The PDK used here is ASAP7 with modified .lib files: the timing, capacitance and power values were changed, while the .lef, .gds and wire RC files are unchanged. All results below are for the modified .lib, and differ from what the original PDK gives.

### src/rtl/elevator_call_register.sv
// Hall/car call register: sync + debounce each button, latch requests until serviced, summarise vs cur_floor.
// Latency: press to latched request <= 2 + STABLE_SAMPLES*DEBOUNCE_CYCLES + 1 cycles; summary flags +1 cycle.
// Backpressure: none; requests are held until serviced at the floor. Optional CAR_CANCEL_EN: re-press cancels a car target.
module elevator_call_register #(
    parameter int DEBOUNCE_CYCLES = 1000000,
    parameter int STABLE_SAMPLES  = 3
) (
    input  logic       clk,
    input  logic       reset_n,
    input  logic [3:0] up_btn,
    input  logic [3:0] down_btn,
    input  logic [4:0] car_btn,
    input  logic [4:0] cur_floor,
    input  logic       door_open,
    input  logic       dir_up,
    input  logic       dir_down,
    output logic [3:0] up_req,
    output logic [3:0] down_req,
    output logic [4:0] car_req,
    output logic       any_req,
    output logic       req_above,
    output logic       req_below,
    output logic       req_here
);
    localparam int NB = 13;
    localparam int CW = (DEBOUNCE_CYCLES > 1) ? $clog2(DEBOUNCE_CYCLES) : 1;

    // Button vector layout: [12:9] up, [8:5] down, [4:0] car
    logic [NB-1:0]             raw;
    logic [NB-1:0]             sync1, sync2;
    logic [CW-1:0]             cnt;
    logic                      sample_tick;
    logic [STABLE_SAMPLES-1:0] hist     [NB];
    logic [STABLE_SAMPLES-1:0] hist_nxt [NB];
    logic [NB-1:0]             lvl, lvl_nxt;
    logic [NB-1:0]             press;

    assign raw         = {up_btn, down_btn, car_btn};
    assign sample_tick = (cnt == '0);

    // Two-flop synchroniser on every raw button
    always_ff @(posedge clk) begin
        if (!reset_n) begin
            sync1 <= '0;
            sync2 <= '0;
        end else begin
            sync1 <= raw;
            sync2 <= sync1;
        end
    end

    // Debounce prescaler: 0..DEBOUNCE_CYCLES-1, tick on zero
    always_ff @(posedge clk) begin
        if (!reset_n)
            cnt <= '0;
        else if (cnt == CW'(DEBOUNCE_CYCLES - 1))
            cnt <= '0;
        else
            cnt <= cnt + CW'(1);
    end

    // Shift history on tick; level moves only when the whole history agrees
    always_comb begin
        lvl_nxt = lvl;
        for (int i = 0; i < NB; i++) begin
            hist_nxt[i] = hist[i];
            if (sample_tick) begin
                hist_nxt[i] = {hist[i][STABLE_SAMPLES-2:0], sync2[i]};
                if (&hist_nxt[i])
                    lvl_nxt[i] = 1'b1;
                else if (~|hist_nxt[i])
                    lvl_nxt[i] = 1'b0;
            end
        end
    end

    // Debounce state and registered one-cycle press pulse on a rising level
    always_ff @(posedge clk) begin
        if (!reset_n) begin
            for (int i = 0; i < NB; i++)
                hist[i] <= '0;
            lvl   <= '0;
            press <= '0;
        end else begin
            for (int i = 0; i < NB; i++)
                hist[i] <= hist_nxt[i];
            lvl   <= lvl_nxt;
            press <= lvl_nxt & ~lvl;
        end
    end

    // Service decode: only a one-hot floor with the door open clears anything
    logic       floor_ok, idle, svc;
    logic [3:0] clr_up, clr_down;
    logic [4:0] clr_car;

    assign floor_ok = (cur_floor != 5'd0) && ((cur_floor & (cur_floor - 5'd1)) == 5'd0);
    assign idle     = (dir_up == dir_down);   // both set is illegal and treated as idle
    assign svc      = floor_ok && door_open;
    assign clr_car  = svc ? cur_floor : 5'd0;
    assign clr_up   = (svc && (idle || dir_up))   ? cur_floor[4:1] : 4'd0;
    assign clr_down = (svc && (idle || dir_down)) ? cur_floor[3:0] : 4'd0;

    // Request latches; clear wins over a same-cycle press
    always_ff @(posedge clk) begin
        if (!reset_n) begin
            up_req   <= '0;
            down_req <= '0;
            car_req  <= '0;
        end else begin
            up_req   <= (up_req   | press[12:9]) & ~clr_up;
            down_req <= (down_req | press[8:5])  & ~clr_down;
`ifdef CAR_CANCEL_EN
            car_req  <= (car_req  ^ press[4:0])  & ~clr_car;
`else
            car_req  <= (car_req  | press[4:0])  & ~clr_car;
`endif
        end
    end

    // Map all vectors onto floors (bit4 = floor1 .. bit0 = floor5); higher floor = lower bit
    logic [4:0] floors, mask_above, mask_below;

    assign floors     = {up_req, 1'b0} | {1'b0, down_req} | car_req;
    assign mask_above = cur_floor - 5'd1;
    assign mask_below = ~(cur_floor | mask_above);

    // Registered summary flags, forced low for an invalid floor
    always_ff @(posedge clk) begin
        if (!reset_n) begin
            any_req   <= 1'b0;
            req_above <= 1'b0;
            req_below <= 1'b0;
            req_here  <= 1'b0;
        end else begin
            any_req   <= |floors;
            req_above <= floor_ok && |(floors & mask_above);
            req_below <= floor_ok && |(floors & mask_below);
            req_here  <= floor_ok && |(floors & cur_floor);
        end
    end
endmodule

### config.mk
export PLATFORM = asap7
export DESIGN_NAME = elevator_call_register
export DESIGN_NICKNAME = d
export VERILOG_FILES = /design/src/rtl/elevator_call_register.sv
export SDC_FILE = /design/constraint.sdc
export NUM_CORES = 1
export LEC_CHECK = 0
export ABC_CLOCK_PERIOD_IN_PS = 170
export BC_NLDM_LIB_FILES = /design/modified/asap7sc7p5t_AO_RVT_FF_nldm_211120.lib /design/modified/asap7sc7p5t_INVBUF_RVT_FF_nldm_220122.lib /design/modified/asap7sc7p5t_OA_RVT_FF_nldm_211120.lib /design/modified/asap7sc7p5t_SIMPLE_RVT_FF_nldm_211120.lib /design/modified/asap7sc7p5t_SEQ_RVT_FF_nldm_220123.lib
export BUFFER_PORTS_ARGS = -buffer_cell BUFx2_ASAP7_75t_R
export CAP_MARGIN = 10
export CORE_MARGIN = 2.5
export CORE_UTILIZATION = 60
export CORNER = BC
export CTS_CLUSTER_DIAMETER = 30
export CTS_CLUSTER_SIZE = 14
export DETAILED_ROUTE_END_ITERATION = 8
export PLACE_DENSITY = 0.83
export SETUP_SLACK_MARGIN = 20.0
export SLEW_MARGIN = 20
export SYNTH_ARGS = -nofsm -noshare
export SYNTH_HDL_FRONTEND = slang
export SYNTH_SLANG_ARGS = --single-unit
export TNS_END_PERCENT = 20
### constraint.sdc
# times in ps, capacitances in fF
create_clock -name clk -period 170 [get_ports clk]
set_input_delay 8.5 -clock clk [delete_from_list [all_inputs] [get_ports clk]]
set_output_delay 8.5 -clock clk [all_outputs]
set_load 1 [all_outputs]
### asap7_excerpts/config.mk
# Some lines of asap7/config.mk
# A value set with ?= is a default, which the design's own settings replace.
export DONT_USE_CELLS          = *x1p*_ASAP7* *xp*_ASAP7*
export DONT_USE_CELLS          += SDF* ICG*
export IO_PLACER_H             ?= M4
export IO_PLACER_V             ?= M5
export MIN_ROUTING_LAYER       ?= M2
export MIN_CLK_ROUTING_LAYER   ?= M4
export MAX_ROUTING_LAYER       ?= M7
### asap7_excerpts/tech.lef
# Some lines of asap7/lef/asap7_tech_1x_201209.lef
LAYER M2
  TYPE ROUTING ;
  DIRECTION HORIZONTAL ;
  WIDTH 0.018 ;
  PITCH 0.045 0.036 ;
END M2
LAYER M3
  TYPE ROUTING ;
  DIRECTION VERTICAL ;
  PITCH 0.036 ;
  WIDTH 0.018 ;
END M3
LAYER M4
  TYPE ROUTING ;
  DIRECTION HORIZONTAL ;
  PITCH 0.048 ;
  WIDTH 0.024 ;
END M4
LAYER M5
  TYPE ROUTING ;
  DIRECTION VERTICAL ;
  PITCH 0.048 ;
  WIDTH 0.024 ;
END M5
LAYER M6
  TYPE ROUTING ;
  DIRECTION HORIZONTAL ;
  PITCH 0.064 ;
  WIDTH 0.032 ;
END M6
LAYER M7
  TYPE ROUTING ;
  DIRECTION VERTICAL ;
  PITCH 0.064 ;
  WIDTH 0.032 ;
  TYPE ROUTING ;
  DIRECTION VERTICAL ;
END M7
# Some lines of asap7/lef/asap7sc7p5t_28_R_1x_220121a.lef
SITE asap7sc7p5t
  CLASS CORE ;
  SIZE 0.054 BY 0.270 ;
END asap7sc7p5t
### asap7_excerpts/setRC.tcl
# Some lines of asap7/setRC.tcl
# kohm/um and fF/um, for estimates until the routed wires are extracted.
set_layer_rc -layer M2 -resistance 4.62311E-02 -capacitance 1.84542E-01
set_layer_rc -layer M3 -resistance 3.63251E-02 -capacitance 1.53955E-01
set_layer_rc -layer M4 -resistance 2.03083E-02 -capacitance 1.89434E-01
set_layer_rc -layer M5 -resistance 1.93005E-02 -capacitance 1.71593E-01
set_layer_rc -layer M6 -resistance 1.18619E-02 -capacitance 1.76146E-01
set_layer_rc -layer M7 -resistance 1.25311E-02 -capacitance 1.47030E-01
set_wire_rc -signal -resistance 3.23151E-02 -capacitance 1.73323E-01
set_wire_rc -clock -resistance 5.13971E-02 -capacitance 1.44549E-01
### asap7_excerpts/modified/cells.lib
/* modified .lib: these are not the original PDK's values */
/* An excerpt, not the whole library; the values are the modified ones that the flow read. Cells:
   for some kinds of gate, the type with the most total area after synthesis of run 1. Some cells of
   the worst setup path after synthesis of run 1 are included. Delay tables are given for some arcs
   of that path, cut to the rows and columns near its slews and loads. The other tables are samples,
   cut to their first index points. All files have the units and conditions of the first. Everything
   else is left out. */
/* /design/modified/asap7sc7p5t_AO_RVT_FF_nldm_211120.lib (modified) */
library (asap7sc7p5t_AO_RVT_FF_nldm_211120) {
  delay_model : table_lookup;
  capacitive_load_unit (1,ff);
  leakage_power_unit : "1pW";
  time_unit : "1ps";
  voltage_unit : "1V";
  nom_voltage : 0.77;
  lu_table_template (delay_template_7x7_x1) {
    variable_1 : input_net_transition;
    variable_2 : total_output_net_capacitance;
  }
  power_lut_template (power_template_7x7_x1) {
    variable_1 : input_transition_time;
    variable_2 : total_output_net_capacitance;
  }
  cell (AO21x1_ASAP7_75t_R) {
    area : 0.08748;
    leakage_power () {
      value : 74.6337;
    }
    pin (Y) {
      direction : output;
      function : "(A1 * A2) + (B)";
      max_capacitance : 46.08;
      timing () {
        related_pin : "A1";
        timing_sense : positive_unate;
        timing_type : combinational;
        cell_rise (delay_template_7x7_x1) {
          index_1 ("5, 10");
          index_2 ("0.72, 1.44, 2.88");
          values ( \
            "9.59829, 11.369, 14.5405", \
            "10.2817, 12.0553, 15.2226" \
          );
        }
      }
      internal_power () {
        related_pin : "B";
        when : "(!A1 * !A2)";
        rise_power (power_template_7x7_x1) {
          index_1 ("5, 10");
          index_2 ("0.72, 1.44, 2.88");
          values ( \
            "0.110861, 0.116076, 0.120599", \
            "0.105538, 0.10983, 0.114511" \
          );
        }
      }
    }
    pin (A1) {
      direction : input;
      capacitance : 0.508407;
      rise_capacitance : 0.508407;
      fall_capacitance : 0.50151;
    }
    pin (A2) {
      direction : input;
      capacitance : 0.520022;
      rise_capacitance : 0.520022;
      fall_capacitance : 0.519881;
    }
    pin (B) {
      direction : input;
      capacitance : 0.52026;
      rise_capacitance : 0.513991;
      fall_capacitance : 0.52026;
    }
  }
}
/* /design/modified/asap7sc7p5t_INVBUF_RVT_FF_nldm_220122.lib (modified) */
library (asap7sc7p5t_INVBUF_RVT_FF_nldm_211120) {
  lu_table_template (delay_template_7x7_x1) {
    variable_1 : input_net_transition;
    variable_2 : total_output_net_capacitance;
  }
  cell (BUFx2_ASAP7_75t_R) {
    area : 0.0729;
    leakage_power () {
      value : 85.239;
    }
    pin (Y) {
      direction : output;
      function : "A";
      max_capacitance : 92.16;
    }
    pin (A) {
      direction : input;
      capacitance : 0.536649;
      rise_capacitance : 0.536649;
      fall_capacitance : 0.536337;
    }
  }
  cell (BUFx6f_ASAP7_75t_R) {
    area : 0.1458;
    pin (Y) {
      direction : output;
      function : "A";
      max_capacitance : 184.32;
      timing () {
        related_pin : "A";
        timing_sense : positive_unate;
        timing_type : combinational;
        cell_rise (delay_template_7x7_x1) {
          index_1 ("10, 20, 40");
          index_2 ("2.88, 5.76");
          values ( \
            "9.8215, 11.1229", \
            "11.7736, 13.0901", \
            "14.448, 15.8013" \
          );
        }
      }
    }
    pin (A) {
      direction : input;
      capacitance : 1.23984;
      rise_capacitance : 1.23984;
      fall_capacitance : 1.23655;
    }
  }
  cell (INVx1_ASAP7_75t_R) {
    area : 0.04374;
    leakage_power () {
      value : 44.6842;
    }
    pin (Y) {
      direction : output;
      function : "!A";
      max_capacitance : 46.08;
      timing () {
        related_pin : "A";
        timing_sense : negative_unate;
        timing_type : combinational;
        cell_rise (delay_template_7x7_x1) {
          index_1 ("5, 10, 20");
          index_2 ("0.72, 1.44");
          values ( \
            "3.50068, 4.83177", \
            "4.49689, 5.96524", \
            "5.90671, 7.85713" \
          );
        }
      }
    }
    pin (A) {
      direction : input;
      capacitance : 0.492276;
      rise_capacitance : 0.492248;
      fall_capacitance : 0.492276;
    }
  }
}
/* /design/modified/asap7sc7p5t_OA_RVT_FF_nldm_211120.lib (modified) */
library (asap7sc7p5t_OA_RVT_FF_nldm_211120) {
  lu_table_template (delay_template_7x7_x1) {
    variable_1 : input_net_transition;
    variable_2 : total_output_net_capacitance;
  }
  power_lut_template (power_template_7x7_x1) {
    variable_1 : input_transition_time;
    variable_2 : total_output_net_capacitance;
  }
  cell (OA211x2_ASAP7_75t_R) {
    area : 0.11664;
    leakage_power () {
      value : 149.423;
    }
    pin (Y) {
      direction : output;
      function : "(A1 * B * C) + (A2 * B * C)";
      max_capacitance : 92.16;
      timing () {
        related_pin : "A1";
        timing_sense : positive_unate;
        timing_type : combinational;
        cell_rise (delay_template_7x7_x1) {
          index_1 ("5, 10");
          index_2 ("1.44, 2.88");
          values ( \
            "11.4218, 13.1237", \
            "12.2594, 13.9048" \
          );
        }
      }
      internal_power () {
        related_pin : "C";
        when : "(!A1 * A2 * B)";
        rise_power (power_template_7x7_x1) {
          index_1 ("5, 10");
          index_2 ("1.44, 2.88, 5.76");
          values ( \
            "0.229777, 0.235784, 0.24503", \
            "0.227647, 0.23345, 0.242775" \
          );
        }
      }
    }
    pin (A1) {
      direction : input;
      capacitance : 0.449168;
      rise_capacitance : 0.44541;
      fall_capacitance : 0.449168;
    }
    pin (A2) {
      direction : input;
      capacitance : 0.473448;
      rise_capacitance : 0.473156;
      fall_capacitance : 0.473448;
    }
    pin (B) {
      direction : input;
      capacitance : 0.362724;
      rise_capacitance : 0.362724;
      fall_capacitance : 0.357142;
    }
    pin (C) {
      direction : input;
      capacitance : 0.371227;
      rise_capacitance : 0.371227;
      fall_capacitance : 0.364488;
    }
  }
}
/* /design/modified/asap7sc7p5t_SIMPLE_RVT_FF_nldm_211120.lib (modified) */
library (asap7sc7p5t_SIMPLE_RVT_FF_nldm_250407) {
  lu_table_template (delay_template_7x7) {
    variable_1 : input_net_transition;
    variable_2 : total_output_net_capacitance;
  }
  cell (AND2x4_ASAP7_75t_R) {
    area : 0.1458;
    pin (Y) {
      direction : output;
      function : "(A * B)";
      max_capacitance : 184.32;
      timing () {
        related_pin : "B";
        timing_sense : positive_unate;
        timing_type : combinational;
        cell_rise (delay_template_7x7) {
          index_1 ("5, 10");
          index_2 ("2.88, 5.76");
          values ( \
            "12.2228, 14.3943", \
            "13.4905, 15.6586" \
          );
        }
      }
    }
    pin (A) {
      direction : input;
      capacitance : 1.03803;
      rise_capacitance : 1.03803;
      fall_capacitance : 1.01723;
    }
    pin (B) {
      direction : input;
      capacitance : 1.00032;
      rise_capacitance : 0.99854;
      fall_capacitance : 1.00032;
    }
  }
  cell (AND3x4_ASAP7_75t_R) {
    area : 0.20412;
    pin (Y) {
      direction : output;
      function : "(A * B * C)";
      max_capacitance : 184.32;
      timing () {
        related_pin : "C";
        timing_sense : positive_unate;
        timing_type : combinational;
        cell_rise (delay_template_7x7) {
          index_1 ("10, 20");
          index_2 ("2.88, 5.76");
          values ( \
            "18.8424, 21.4122", \
            "20.0754, 22.6424" \
          );
        }
      }
    }
    pin (A) {
      direction : input;
      capacitance : 0.998439;
      rise_capacitance : 0.996572;
      fall_capacitance : 0.998439;
    }
    pin (B) {
      direction : input;
      capacitance : 0.957453;
      rise_capacitance : 0.957453;
      fall_capacitance : 0.927756;
    }
    pin (C) {
      direction : input;
      capacitance : 0.990095;
      rise_capacitance : 0.990095;
      fall_capacitance : 0.959376;
    }
  }
  cell (AND4x2_ASAP7_75t_R) {
    area : 0.11664;
    cell_leakage_power : 109.761;
    leakage_power () {
      value : 109.761;
    }
    pin (Y) {
      direction : output;
      function : "(A * B * C * D)";
      max_capacitance : 92.16;
    }
    pin (A) {
      direction : input;
      capacitance : 0.6043;
      rise_capacitance : 0.603307;
      fall_capacitance : 0.6043;
    }
    pin (B) {
      direction : input;
      capacitance : 0.564551;
      rise_capacitance : 0.564551;
      fall_capacitance : 0.554499;
    }
    pin (C) {
      direction : input;
      capacitance : 0.562458;
      rise_capacitance : 0.562458;
      fall_capacitance : 0.55208;
    }
    pin (D) {
      direction : input;
      capacitance : 0.57877;
      rise_capacitance : 0.57877;
      fall_capacitance : 0.567521;
    }
  }
  cell (NAND2x1_ASAP7_75t_R) {
    area : 0.08748;
    cell_leakage_power : 62.0694;
    leakage_power () {
      value : 62.0694;
    }
    pin (Y) {
      direction : output;
      function : "(!A) + (!B)";
      max_capacitance : 46.08;
      timing () {
        related_pin : "A";
        timing_sense : negative_unate;
        timing_type : combinational;
        cell_rise (delay_template_7x7) {
          index_1 ("5, 10, 20");
          index_2 ("0.72, 1.44");
          values ( \
            "6.7468, 8.48876", \
            "8.17276, 9.92513", \
            "10.696, 12.7811" \
          );
        }
      }
    }
    pin (A) {
      direction : input;
      capacitance : 0.938713;
      rise_capacitance : 0.938713;
      fall_capacitance : 0.90942;
    }
    pin (B) {
      direction : input;
      capacitance : 0.940078;
      rise_capacitance : 0.938678;
      fall_capacitance : 0.940078;
    }
  }
  cell (NOR2x1_ASAP7_75t_R) {
    area : 0.08748;
    cell_leakage_power : 58.2586;
    leakage_power () {
      value : 58.2586;
    }
    pin (Y) {
      direction : output;
      function : "(!A * !B)";
      max_capacitance : 46.08;
      timing () {
        related_pin : "A";
        timing_sense : negative_unate;
        timing_type : combinational;
        cell_rise (delay_template_7x7) {
          index_1 ("5, 10, 20");
          index_2 ("0.72, 1.44");
          values ( \
            "3.84408, 4.91434", \
            "4.53456, 5.63898", \
            "5.42412, 6.74089" \
          );
        }
      }
    }
    pin (A) {
      direction : input;
      capacitance : 1.10033;
      rise_capacitance : 1.06328;
      fall_capacitance : 1.10033;
    }
    pin (B) {
      direction : input;
      capacitance : 1.11523;
      rise_capacitance : 1.11523;
      fall_capacitance : 1.11325;
    }
  }
  cell (OR3x1_ASAP7_75t_R) {
    area : 0.08748;
    cell_leakage_power : 69.1664;
    leakage_power () {
      value : 69.1664;
    }
    pin (Y) {
      direction : output;
      function : "(A) + (B) + (C)";
      max_capacitance : 46.08;
      timing () {
        related_pin : "A";
        timing_sense : positive_unate;
        timing_type : combinational;
        cell_rise (delay_template_7x7) {
          index_1 ("5, 10");
          index_2 ("0.72, 1.44");
          values ( \
            "7.28944, 8.80825", \
            "8.31631, 9.83704" \
          );
        }
      }
    }
    pin (A) {
      direction : input;
      capacitance : 0.483734;
      rise_capacitance : 0.483734;
      fall_capacitance : 0.482826;
    }
    pin (B) {
      direction : input;
      capacitance : 0.453758;
      rise_capacitance : 0.44508;
      fall_capacitance : 0.453758;
    }
    pin (C) {
      direction : input;
      capacitance : 0.478238;
      rise_capacitance : 0.468541;
      fall_capacitance : 0.478238;
    }
  }
  cell (XOR2x2_ASAP7_75t_R) {
    area : 0.16038;
    cell_leakage_power : 227.117;
    leakage_power () {
      value : 227.117;
    }
    pin (Y) {
      direction : output;
      function : "(A * !B) + (!A * B)";
      max_capacitance : 92.16;
      timing () {
        related_pin : "A";
        timing_sense : non_unate;
        timing_type : combinational;
        cell_rise (delay_template_7x7) {
          index_1 ("5, 10");
          index_2 ("1.44, 2.88");
          values ( \
            "15.0214, 16.7025", \
            "15.9756, 17.6594" \
          );
        }
      }
    }
    pin (A) {
      direction : input;
      capacitance : 0.766786;
      rise_capacitance : 0.707414;
      fall_capacitance : 0.766786;
    }
    pin (B) {
      direction : input;
      capacitance : 0.83294;
      rise_capacitance : 0.83294;
      fall_capacitance : 0.827904;
    }
  }
}
/* /design/modified/asap7sc7p5t_SEQ_RVT_FF_nldm_220123.lib (modified) */
library (asap7sc7p5t_SEQ_RVT_FF_nldm_220123) {
  lu_table_template (delay_template_7x7) {
    variable_1 : input_net_transition;
    variable_2 : total_output_net_capacitance;
  }
  power_lut_template (passive_power_template_7x1) {
    variable_1 : input_transition_time;
  }
  cell (DFFHQNx1_ASAP7_75t_R) {
    area : 0.2916;
    leakage_power () {
      value : 174.81;
    }
    pin (QN) {
      direction : output;
      function : "IQN";
      max_capacitance : 46.08;
      timing () {
        related_pin : "CLK";
        timing_sense : non_unate;
        timing_type : rising_edge;
        cell_rise (delay_template_7x7) {
          index_1 ("5, 10");
          index_2 ("1.44, 2.88, 5.76");
          values ( \
            "21.1391, 24.2438, 29.4402", \
            "22.013, 25.1212, 30.3293" \
          );
        }
      }
    }
    pin (CLK) {
      direction : input;
      capacitance : 0.51157;
      rise_capacitance : 0.5071;
      fall_capacitance : 0.51157;
      internal_power () {
        when : "(!D * !QN)";
        fall_power (passive_power_template_7x1) {
          index_1 ("5, 10, 20");
          values ( \
            "0.919722, 0.912298, 0.905691" \
          );
        }
      }
    }
    pin (D) {
      direction : input;
      capacitance : 0.608923;
      rise_capacitance : 0.608923;
      fall_capacitance : 0.606871;
    }
    ff (IQN,IQNN) {
      clocked_on : "CLK";
      next_state : "!D";
    }
  }
}
Results with the modified .lib:
**Cells and area after synthesis of run 1, for the excerpt's cell types**

Instances and area:

| library cell | number | area (sq um) |
|---|---|---|
| DFFHQNx1 | 115 | 33.534 |
| OA211x2 | 43 | 5.016 |
| AO21x1 | 51 | 4.461 |
| BUFx2 | 58 | 4.228 |
| INVx1 | 87 | 3.805 |
| OR3x1 | 22 | 1.925 |
| NAND2x1 | 21 | 1.837 |
| AND4x2 | 15 | 1.750 |
| NOR2x1 | 20 | 1.750 |
| XOR2x2 | 3 | 0.481 |
| AND2x4 | 2 | 0.292 |
| BUFx6f | 2 | 0.292 |
| AND3x4 | 1 | 0.204 |
| types not in the excerpt (22) | 124 | 14.230 |
| all cells | 564 | 73.804 |

**Slew, load and delay along the worst setup path after synthesis of run 1**

OpenSTA, ideal clock, no wires.

- Path kind: register to register
- Launch clock arrival: 0.0 ps

Arc by arc:

| library cell | arc | edge in and out | input slew (ps) | output load (fF) | cell delay (ps) | output arrival (ps) |
|---|---|---|---|---|---|---|
| DFFHQNx1 | CLK to QN | rise to rise | 0.0 | 3.72 | 24.9 | 24.9 |
| AND4x1 | C to Y | rise to rise | 17.4 | 1.57 | 22.9 | 47.8 |
| AND3x4 | C to Y | rise to rise | 13.5 | 5.70 | 21.8 | 69.6 |
| BUFx6f | A to Y | rise to rise | 12.9 | 5.67 | 11.6 | 81.3 |
| AND2x4 | B to Y | rise to rise | 7.0 | 2.81 | 12.7 | 93.9 |
| AND4x2 | C to Y | rise to rise | 7.1 | 0.61 | 21.3 | 115.2 |

- Data arrival time: 115.2 ps
- Data required time: 161.3 ps
- Path slack: 46.1 ps

Results with the modified .lib:
==> results.cfg, run 1 <==
[outcome]
status = complete, no violations

[cells_and_area]
final_cell_mix = DFFHQNx1, BUFx2, INVx1
insertedDiodeCount = 0
final-seq-area_um2 = 33.53
drive_above_1_share_pct = 36.58
num-nets-final = 637
n_fill_cell = 534
stdcell_count = 706
final_common_cell = DFFHQNx1
multi_input_area_um2 = 30.87
areaGrowthSynthToFinish_pct = 13.69

[clock_tree]
numClockSinks = 115
clockRootBuffer = BUFx4
clockBufferDepth = 2
cts_setup_buffers = 0
clkLatencyLatePin_ps = 45
path_clk_slew_ps = 8
cts_tree = built
cts_max_level = 4
cts_buffers = 17

[global_route]
grt_max_degree = 48
track_usage_pct = 6.020
grt_pass1_vias = 4557
grt_pass1_wl_um = 2126
gr-total-overflow = 0

[power]
intPower_mw = 2.271
p_comb_share_pct = 9.3
power_mw = 2.845
power.leakage_nw = 58.02
pwr-share-clk_pct = 41.6
switching_share_pct = 20.16
p_seq_share_pct = 49.1
ir_drop_uv = 20040
p_per_area_mw_per_mm2 = 33910
switching_power_uw = 573.6

[logic_synthesis]
synthFlopType = DFFHQNx1
ys.warnings.count = 2
yosys_register_bits = 115
syn_inst = 564
synth_area_leaders = DFFHQNx1, OA211x2, AO21x1, BUFx2, INVx1
ys_async_sr_fraction_pct = 0
syn_nets = 587
syn-cell-area_um2 = 73.80
seq_area_frac_synth_pct = 45.44
yosysTopAreaCell = DFFHQNx1
syn_avg_cell_area_um2 = 0.1309
synth.distinct_cells = 35
synth.top_cell.area_share_pct = 45.44

[timing]
finalHoldViolCount = 0
fin_tns_setup_ps = 0
post-route-period-util_pct = 85.91
slew_headroom_pct = 75.58
tightest_slew_ps = 78.14
drv_slew = 0
finClkSkew_ps = 3.328
rsz0062_at_grt = false
min_period_ps = 146.0
fmaxAchievable_mhz = 6847
hold-worst-slack_ps = 2.013
setup_viol = 0

[setup_path]
r2r_cells = 5
crit_type = reg2reg
worstPathMaxFanout = 30
required_ps = 209
ff2ff_setup_slack_ps = 24
reg2reg_from = cnt[17]$_SDFF_PP0_
cp-end-kind = register
start_kind = register
r2r-end = hist[0][7]$_SDFFE_PN0P_
cp_data_arrival_time_ps = 185

[floorplanning]
rows = 40
die_area_um2 = 258.9
core_area_um2 = 119.0
initial_utilization_pct = 62.03
io_pins = 40
die_w_um = 16.09
die_h_um = 16.09

[routing]
drc_errors = 0
dr_total_vias = 4868
routedWlPerCell_um = 1.814
dr.pass1.iters = 4
ant_nets = 0
wl_um = 1281
dr.first_iter.drc_count = 207
vias_per_cell = 6.895

[placed_design]
dp.cells = 617
dp_hpwl_um = 839.4
io_buffers = 39
gp_congestion = 0.5211

[min_path]
hold_path_class = in2reg
min_path_cells = 4
hp-start = cur_floor[4]
holdPathEnd = req_here$_SDFF_PN0_

[job]
maxCapViolCount = 0
## what timing repair did
item	in CTS	in global routing
hold buffers	57	1
endpoints found under the setup margin	0	5
resized for setup	0	1
endpoints found under the hold margin	36	1
## registers in the layout, summed over array words and instances, names as in the netlist
| name | cells |
|---|---|
| up_req | 4 |
| cnt | 20 |
| req_here | 1 |
| down_req | 4 |
| press | 13 |
| lvl | 13 |
| hist | 26 |
| sync2 | 13 |
| any_req | 1 |
| car_req | 5 |
| sync1 | 13 |
| req_below | 1 |
| req_above | 1 |
## synth_stat cells, types with 6 or more instances
master / instances
NOR2x1: 20
DFFHQNx1: 115
AND5x1: 15
AND4x1: 8
OAI21x1: 10
INVx1: 87
BUFx2: 58
AND3x1: 14
AND2x2: 18
OR2x2: 6
AO21x1: 51
BUFx3: 11
AOI211x1: 13
OR3x1: 22
AND4x2: 15
OR4x1: 7
NAND2x1: 21
OA211x2: 43
## cells by family after synthesis
family,Yosys count,share of synthesized area (%)
buffers and inverters,159,12.74
AND/OR/NAND/NOR,157,20.80
AO/OA/AOI/OAI,128,19.93
flip-flops,115,45.44
XOR/XNOR,5,1.087
## worst max-delay path by stage
stage | from | cells after the start | to | slack (ps)
final | cnt[17]$_SDFF_PP0_ | 5 | hist[0][7]$_SDFFE_PN0P_ | 24
after global routing | cnt[16]$_SDFF_PP0_ | 5 | hist[0][4]$_SDFFE_PN0P_ | 21
after global placement | cnt[12]$_SDFF_PP0_ | 5 | press[3]$_SDFF_PN0_ | 28
after floorplan | cnt[0]$_SDFF_PP0_ | 5 | press[12]$_SDFF_PN0_ | 46
after detailed placement | cnt[12]$_SDFF_PP0_ | 5 | press[12]$_SDFF_PN0_ | 25
after CTS | cnt[12]$_SDFF_PP0_ | 5 | press[12]$_SDFF_PN0_ | 24
## worst max-delay path: stages, from the launching register on
cell	delay, ps
DFFHQNx1	27
AND4x1	24
AND3x4	29
NAND2x2	19
BUFx3	20
OA211x2	14
## final cells by class
| class | instances | area share (%) |
|---|---|---|
| well taps | 80 | 2.780 |
| inverters | 87 | 4.535 |
| multi-input cells | 290 | 36.79 |
| repair buffers | 103 | 9.227 |
| clock inverters | 10 | 1.373 |
| clock buffers | 21 | 5.334 |
| flip-flops and latches | 115 | 39.97 |
## power by group through the flow
stage | clock network, mW | registers [mW] | logic (mW)
floorplan | 0 | 1.42 | 0.244
global placement | 0 | 1.42 | 0.230
detailed placement | 0 | 1.42 | 0.233
CTS | 1.18 | 1.40 | 0.261
global route | 1.22 | 1.40 | 0.277
finish | 1.18 | 1.40 | 0.265
## metrics by stage
stage	area (µm²)	util, %	setup slack, ps
6_report	83.91	70.53	23.95
5_1_grt	83.91	70.53	20.54
4_1_cts	83.81	70.44	24.44
3_5_place_dp	74.02	62.22	25.25
3_3_place_gp	74.02	62.22	28.14
2_1_floorplan	73.80	-	46.13
## metal layers
| layer | vias up | routed length (µm) | global-route usage, % |
|---|---|---|---|
| M5 | 0 | 26 | 1.674 |
| M7 | - | 0 | 0 |
| M3 | 254 | 633 | 11.80 |
| M6 | 0 | 0 | 0 |
| M1 | 1996 | - | - |
| M4 | 28 | 97 | 1.839 |
| M2 | 2590 | 524 | 13.86 |
Power figures use the tool's default switching activity.
==> run 2, diff against run 1 <==
CELL_PAD_IN_SITES_DETAIL_PLACEMENT = 1   (was default)
CELL_PAD_IN_SITES_GLOBAL_PLACEMENT = 1   (was default)
CORE_UTILIZATION = 48   (was 60)
Results with the modified .lib:
==> run 2 against run 1 <==
Critical path depth did not move. Worst setup slack improved by 3.6 ps. First-iteration DRC count decreased by 5.8%. Hold slack better by 0.32 ps. Clock skew increased by 0.37 ps. Flip-flop and latch count did not move. Core utilization fell by 13 points. Critical path type unchanged. Design area up 2.6%. Wire length increased by 14%. Die area is 17% higher. Largest power group is now the clock network. Non-clock buffer count is 1 lower.
==> results.cfg, run 2 (synthesis gave the netlist of run 1 again) <==
[outcome]
status = complete, no violations

[timing]
fmaxAchievable_mhz = 7021
post-route-period-util_pct = 83.78
hold-worst-slack_ps = 2.337
tightest_slew_ps = 70.62
setup_viol = 0
drv_slew = 0
finalHoldViolCount = 0
slew_headroom_pct = 77.93
fin_tns_setup_ps = 0
min_period_ps = 142.4
rsz0062_at_grt = false
finClkSkew_ps = 3.697

[setup_path]
required_ps = 210
r2r-end = lvl[6]$_SDFF_PN0_
cp-end-kind = register
cp_data_arrival_time_ps = 182
critical-path-max-stage-delay_ps = 29
reg2reg_from = cnt[0]$_SDFF_PP0_
crit_chain = AND4x1 -> AND3x4 -> BUFx3 -> AND5x1 -> AOI211x1
worstPathMaxFanout = 28
crit_type = reg2reg
r2r_cells = 5
ff2ff_setup_slack_ps = 28
start_kind = register
startpoint = cnt[0]$_SDFF_PP0_
cp-endpoint = lvl[6]$_SDFF_PN0_
cp_slowest_cell = AND3x4

[cells_and_area]
final_common_cell = DFFHQNx1
reg_top3 = hist x26, cnt x20
insertedDiodeCount = 0
final_cell_mix = DFFHQNx1, BUFx2, INVx1
stdcell_count = 716
post-route-util_pct = 57.53
n_fill_cell = 1031
areaGrowthSynthToFinish_pct = 16.61
drive_above_1_share_pct = 37.06
num-nets-final = 636
largest_reg_flops = 26
top_register = hist

[routing]
dr.first_iter.drc_count = 195
wl_um = 1456
dr_total_vias = 4907
ant_nets = 0
dr.pass1.iters = 5
routedWlPerCell_um = 2.034
vias_per_cell = 6.853
drc_errors = 0

[global_route]
track_usage_pct = 6.003
gr-total-overflow = 0
grt_pass1_wl_um = 2385
grt_max_degree = 54
grt_pass1_vias = 4942

[min_path]
hold_path_class = in2reg
min_path_cells = 4

[clock_tree]
cts_max_level = 4
clockBufferDepth = 2
cts.repair.resized = 0
cts_setup_buffers = 0
clkLatencyLatePin_ps = 46
path_clk_slew_ps = 8
cts_buffers = 17
numClockSinks = 115
cts_tree = built
clockRootBuffer = BUFx4

[placed_design]
gp_congestion = 0.5460
io_buffers = 39
dp.cells = 628
dp_hpwl_um = 950.3

[power]
power_mw = 3.122
ir_drop_uv = 9331
power.leakage_nw = 59.61
p_per_area_mw_per_mm2 = 36270

[floorplanning]
die_area_um2 = 302.7
core_area_um2 = 149.6
die_w_um = 17.40
io_pins = 40
rows = 45
initial_utilization_pct = 49.34
die_h_um = 17.40

[job]
maxCapViolCount = 0
-- run 2: cell types whose count changed in the layout (fill, tap and decap cells not counted), sizes merged --
cell	previous run	this run
INV	95	92
CKINVDC	2	5
-- run 2: through the flow --
stage	area (µm²)	setup slack, ps
after floorplan	73.80	46.13
after global placement	74.34	30.72
after detailed placement	74.34	28.55
after CTS	86.07	28.87
after global routing	86.07	24.31
final	86.07	27.57
-- run 2: worst min-delay path by stage --
stage | slack, ps | endpoint | startpoint
5_1_grt | 0.9 | req_here$_SDFF_PN0_ | cur_floor[4]
3_5_place_dp | 18 | sync2[10]$_SDFF_PN0_ | sync1[10]$_SDFF_PN0_
4_1_cts | 0.7 | sync1[8]$_SDFF_PN0_ | down_btn[3]
2_1_floorplan | 13 | sync1[0]$_SDFF_PN0_ | car_btn[0]
6_report | 2 | req_here$_SDFF_PN0_ | cur_floor[4]
3_3_place_gp | 18 | sync2[4]$_SDFF_PN0_ | sync1[4]$_SDFF_PN0_
-- run 2: critical path: cells and delay by family, from the launching register on --
kind	cells	cell delay [ps]
compound gates	1	7
buf+inv	1	18
flops	1	27
simple gates	3	80
-- run 2: cell type report --
class                           count  area, µm²  area share, %
Tap cell                           90      2.624          3.049
Multi-Input combinational cell    290      30.87          35.86
Inverter                           87      3.805          4.421
Timing Repair Buffer              102      7.596          8.826
Clock inverter                     10      2.085          2.422
Clock buffer                       22      5.555          6.454
Sequential cell                   115      33.53          38.96
-- run 2: what timing repair did --
item,CTS,global route
endpoints found under the hold margin,38,0
endpoints found under the setup margin,0,0
hold buffers,56,0
-- run 2: routing by layer --
metal | routed length, µm | track usage [%] | vias to the layer above
M6 | 0 | 0 | 0
M4 | 103 | 2.398 | 24
M2 | 627 | 13.27 | 2708
M3 | 700 | 11.78 | 180
M7 | 0 | 0 | -
M5 | 25 | 1.681 | 0
M1 | - | - | 1995
-- run 2: power breakdown --
| part | internal (mW) | switching, mW | total, mW |
|---|---|---|---|
| registers | 1.37 | 0.0284 | 1.40 |
| logic | 0.145 | 0.121 | 0.266 |
| clock network | 0.981 | 0.479 | 1.46 |
==> run 3, diff against run 2 <==
ABC_CLOCK_PERIOD_IN_PS = 141   (was 170)
clock period = 141 ps   (was 170 ps; I/O delays follow)
Results with the modified .lib:
==> run 3 against run 2 <==
First-iteration DRC count shrank 30%. Clock-buffer cell count fell by 1. Flip-flop and latch count is the same. Critical path type unchanged. Largest power group is now registers. Highest routed layer unchanged.
==> results.cfg, run 3 (synthesis gave the netlist of run 1 again) <==
[routing]
dr_total_vias = 5210
ant_nets = 0
dr.pass1.iters = 4
wl_um = 1681
wl_m4_um = 127
dr.first_iter.drc_count = 137
dr_wl_m3_um = 872
drt-m2-wl_um = 649
routedWlPerCell_um = 2.197
drc_errors = 0
vias_per_cell = 6.810

[cells_and_area]
final_common_cell = DFFHQNx1
insertedDiodeCount = 0
final_cell_mix = DFFHQNx1, BUFx2, INVx1
largest_reg_flops = 26
areaGrowthSynthToFinish_pct = 22.72
top_register = hist
drive_above_1_share_pct = 41.93
reg_top3 = hist x26, cnt x20
final_area_um2 = 90.57
n_fill_cell = 1029
num-nets-final = 685

[clock_tree]
cts_max_level = 4
clkLatencyLatePin_ps = 46
numClockSinks = 115
clockRootBuffer = BUFx4
path_clk_slew_ps = 9
cts_buffers = 17
clockBufferDepth = 2
cts_tree = built

[timing]
post-route-period-util_pct = 93.05
finClkSkew_ps = 4.219
tightest_slew_ps = 57.31
fmaxAchievable_mhz = 7622
fin_tns_setup_ps = 0
slew_headroom_pct = 82.09
hold-worst-slack_ps = 1.067
drv_slew = 0
setup_viol = 0
finalHoldViolCount = 0
min_period_ps = 131.2
rsz0062_at_grt = true

[placed_design]
gp_congestion = 0.5488
io_buffers = 39
dp_hpwl_um = 930
place_area_um2 = 75.25

[setup_path]
worstPathMaxFanout = 8
cp-end-kind = register
crit_type = reg2reg
cp_slowest_cell = DFFHQNx1
reg2reg_from = cnt[3]$_SDFF_PP0_
startpoint = cnt[3]$_SDFF_PP0_
critical-path-max-stage-delay_ps = 25
required_ps = 181
cp_data_arrival_time_ps = 171
start_kind = register
critPathMostFrequentCell = BUFx6f
crit_chain = AND4x1 -> AND3x4 -> BUFx6f -> NAND2x2 -> BUFx6f -> OA211x2

[job]
maxCapViolCount = 0

[power]
power.leakage_nw = 65.14
p_per_area_mw_per_mm2 = 40590
ir_drop_uv = 10660

[floorplanning]
io_pins = 40
rows = 45
core_area_um2 = 149.6
die_h_um = 17.40
die_area_um2 = 302.7
initial_utilization_pct = 49.34
die_w_um = 17.40

[min_path]
hold_path_class = in2reg
hp-start = car_btn[1]

[outcome]
status = complete, no violations

[global_route]
gr-total-overflow = 0
grt_max_degree = 55
grt_pass1_wl_um = 2550
grt_pass1_vias = 5095
track_usage_pct = 6.424
## run 3: cell types whose count changed in the layout (fill, tap and decap cells not counted), sizes merged
cell     delta
BUF        +48
CKINVDC     +1
## run 3: layer usage
metal  track usage, %  share of wire [%]  up-vias
M7                  0                  0        -
M6                  0                  0        0
M5              1.774                1.8        0
M4              2.113                7.6       29
M3              13.29                 52      220
M2              13.82                 39     2868
M1                  -                  -     2093
## run 3: where the power goes
part | leakage, nW | switching (mW) | total [mW] | internal, mW
registers | 21.8 | 0.0350 | 1.68 | 1.65
logic | 37.4 | 0.163 | 0.377 | 0.214
clock network | 5.92 | 0.593 | 1.62 | 1.02
total | 65.1 | 0.791 | 3.68 | 2.89
## run 3: critical path: cells and delay by family, from the launching register on
| family | cells | cell delay (ps) |
|---|---|---|
| and+or+nand+nor | 3 | 58 |
| buffers and inverters | 2 | 27 |
| DFF | 1 | 25 |
| AOI/OAI and AO/OA | 1 | 13 |
## run 3: worst paths after layout
check / to / slack [ps] / cells past startpoint
worst max-delay path: hist[0][6]$_SDFFE_PN0P_ / 10 / 6
worst min register to register: sync2[12]$_SDFF_PN0_ / 16 / 1
worst max register to register: hist[0][6]$_SDFFE_PN0P_ / 10 / 6
worst min-delay path: sync1[1]$_SDFF_PN0_ / 1 / 5
## run 3: layout make-up
type	count	area, µm²	area share (%)
inverters	87	3.805	4.202
flip-flops and latches	115	33.53	37.03
clock inverters	11	2.493	2.753
clock buffers	21	4.797	5.296
multi-input cells	290	30.90	34.11
repair buffers	151	12.42	13.72
well taps	90	2.624	2.898
## run 3: what timing repair did
action,CTS,global route
endpoints found under the hold margin,30,1
pin swaps,4,13
cloned,2,3
resized for setup,11,5
setup buffers,10,10
setup endpoints to repair,60,61
hold buffers,72,1
## run 3: per-stage QoR
stage / total power, mW / util (%) / setup WS (ps) / instances
final: 3.677 / 60.55 / 9.801 / 765
after global routing: 3.737 / 60.55 / 7.817 / 765
after CTS: 3.659 / 59.63 / 13.87 / 751
after detailed placement: 2.015 / 50.30 / 8.481 / 635
after global placement: 2.007 / 50.30 / 11.06 / 635
after floorplan: 2.007 / - / 18.57 / 564
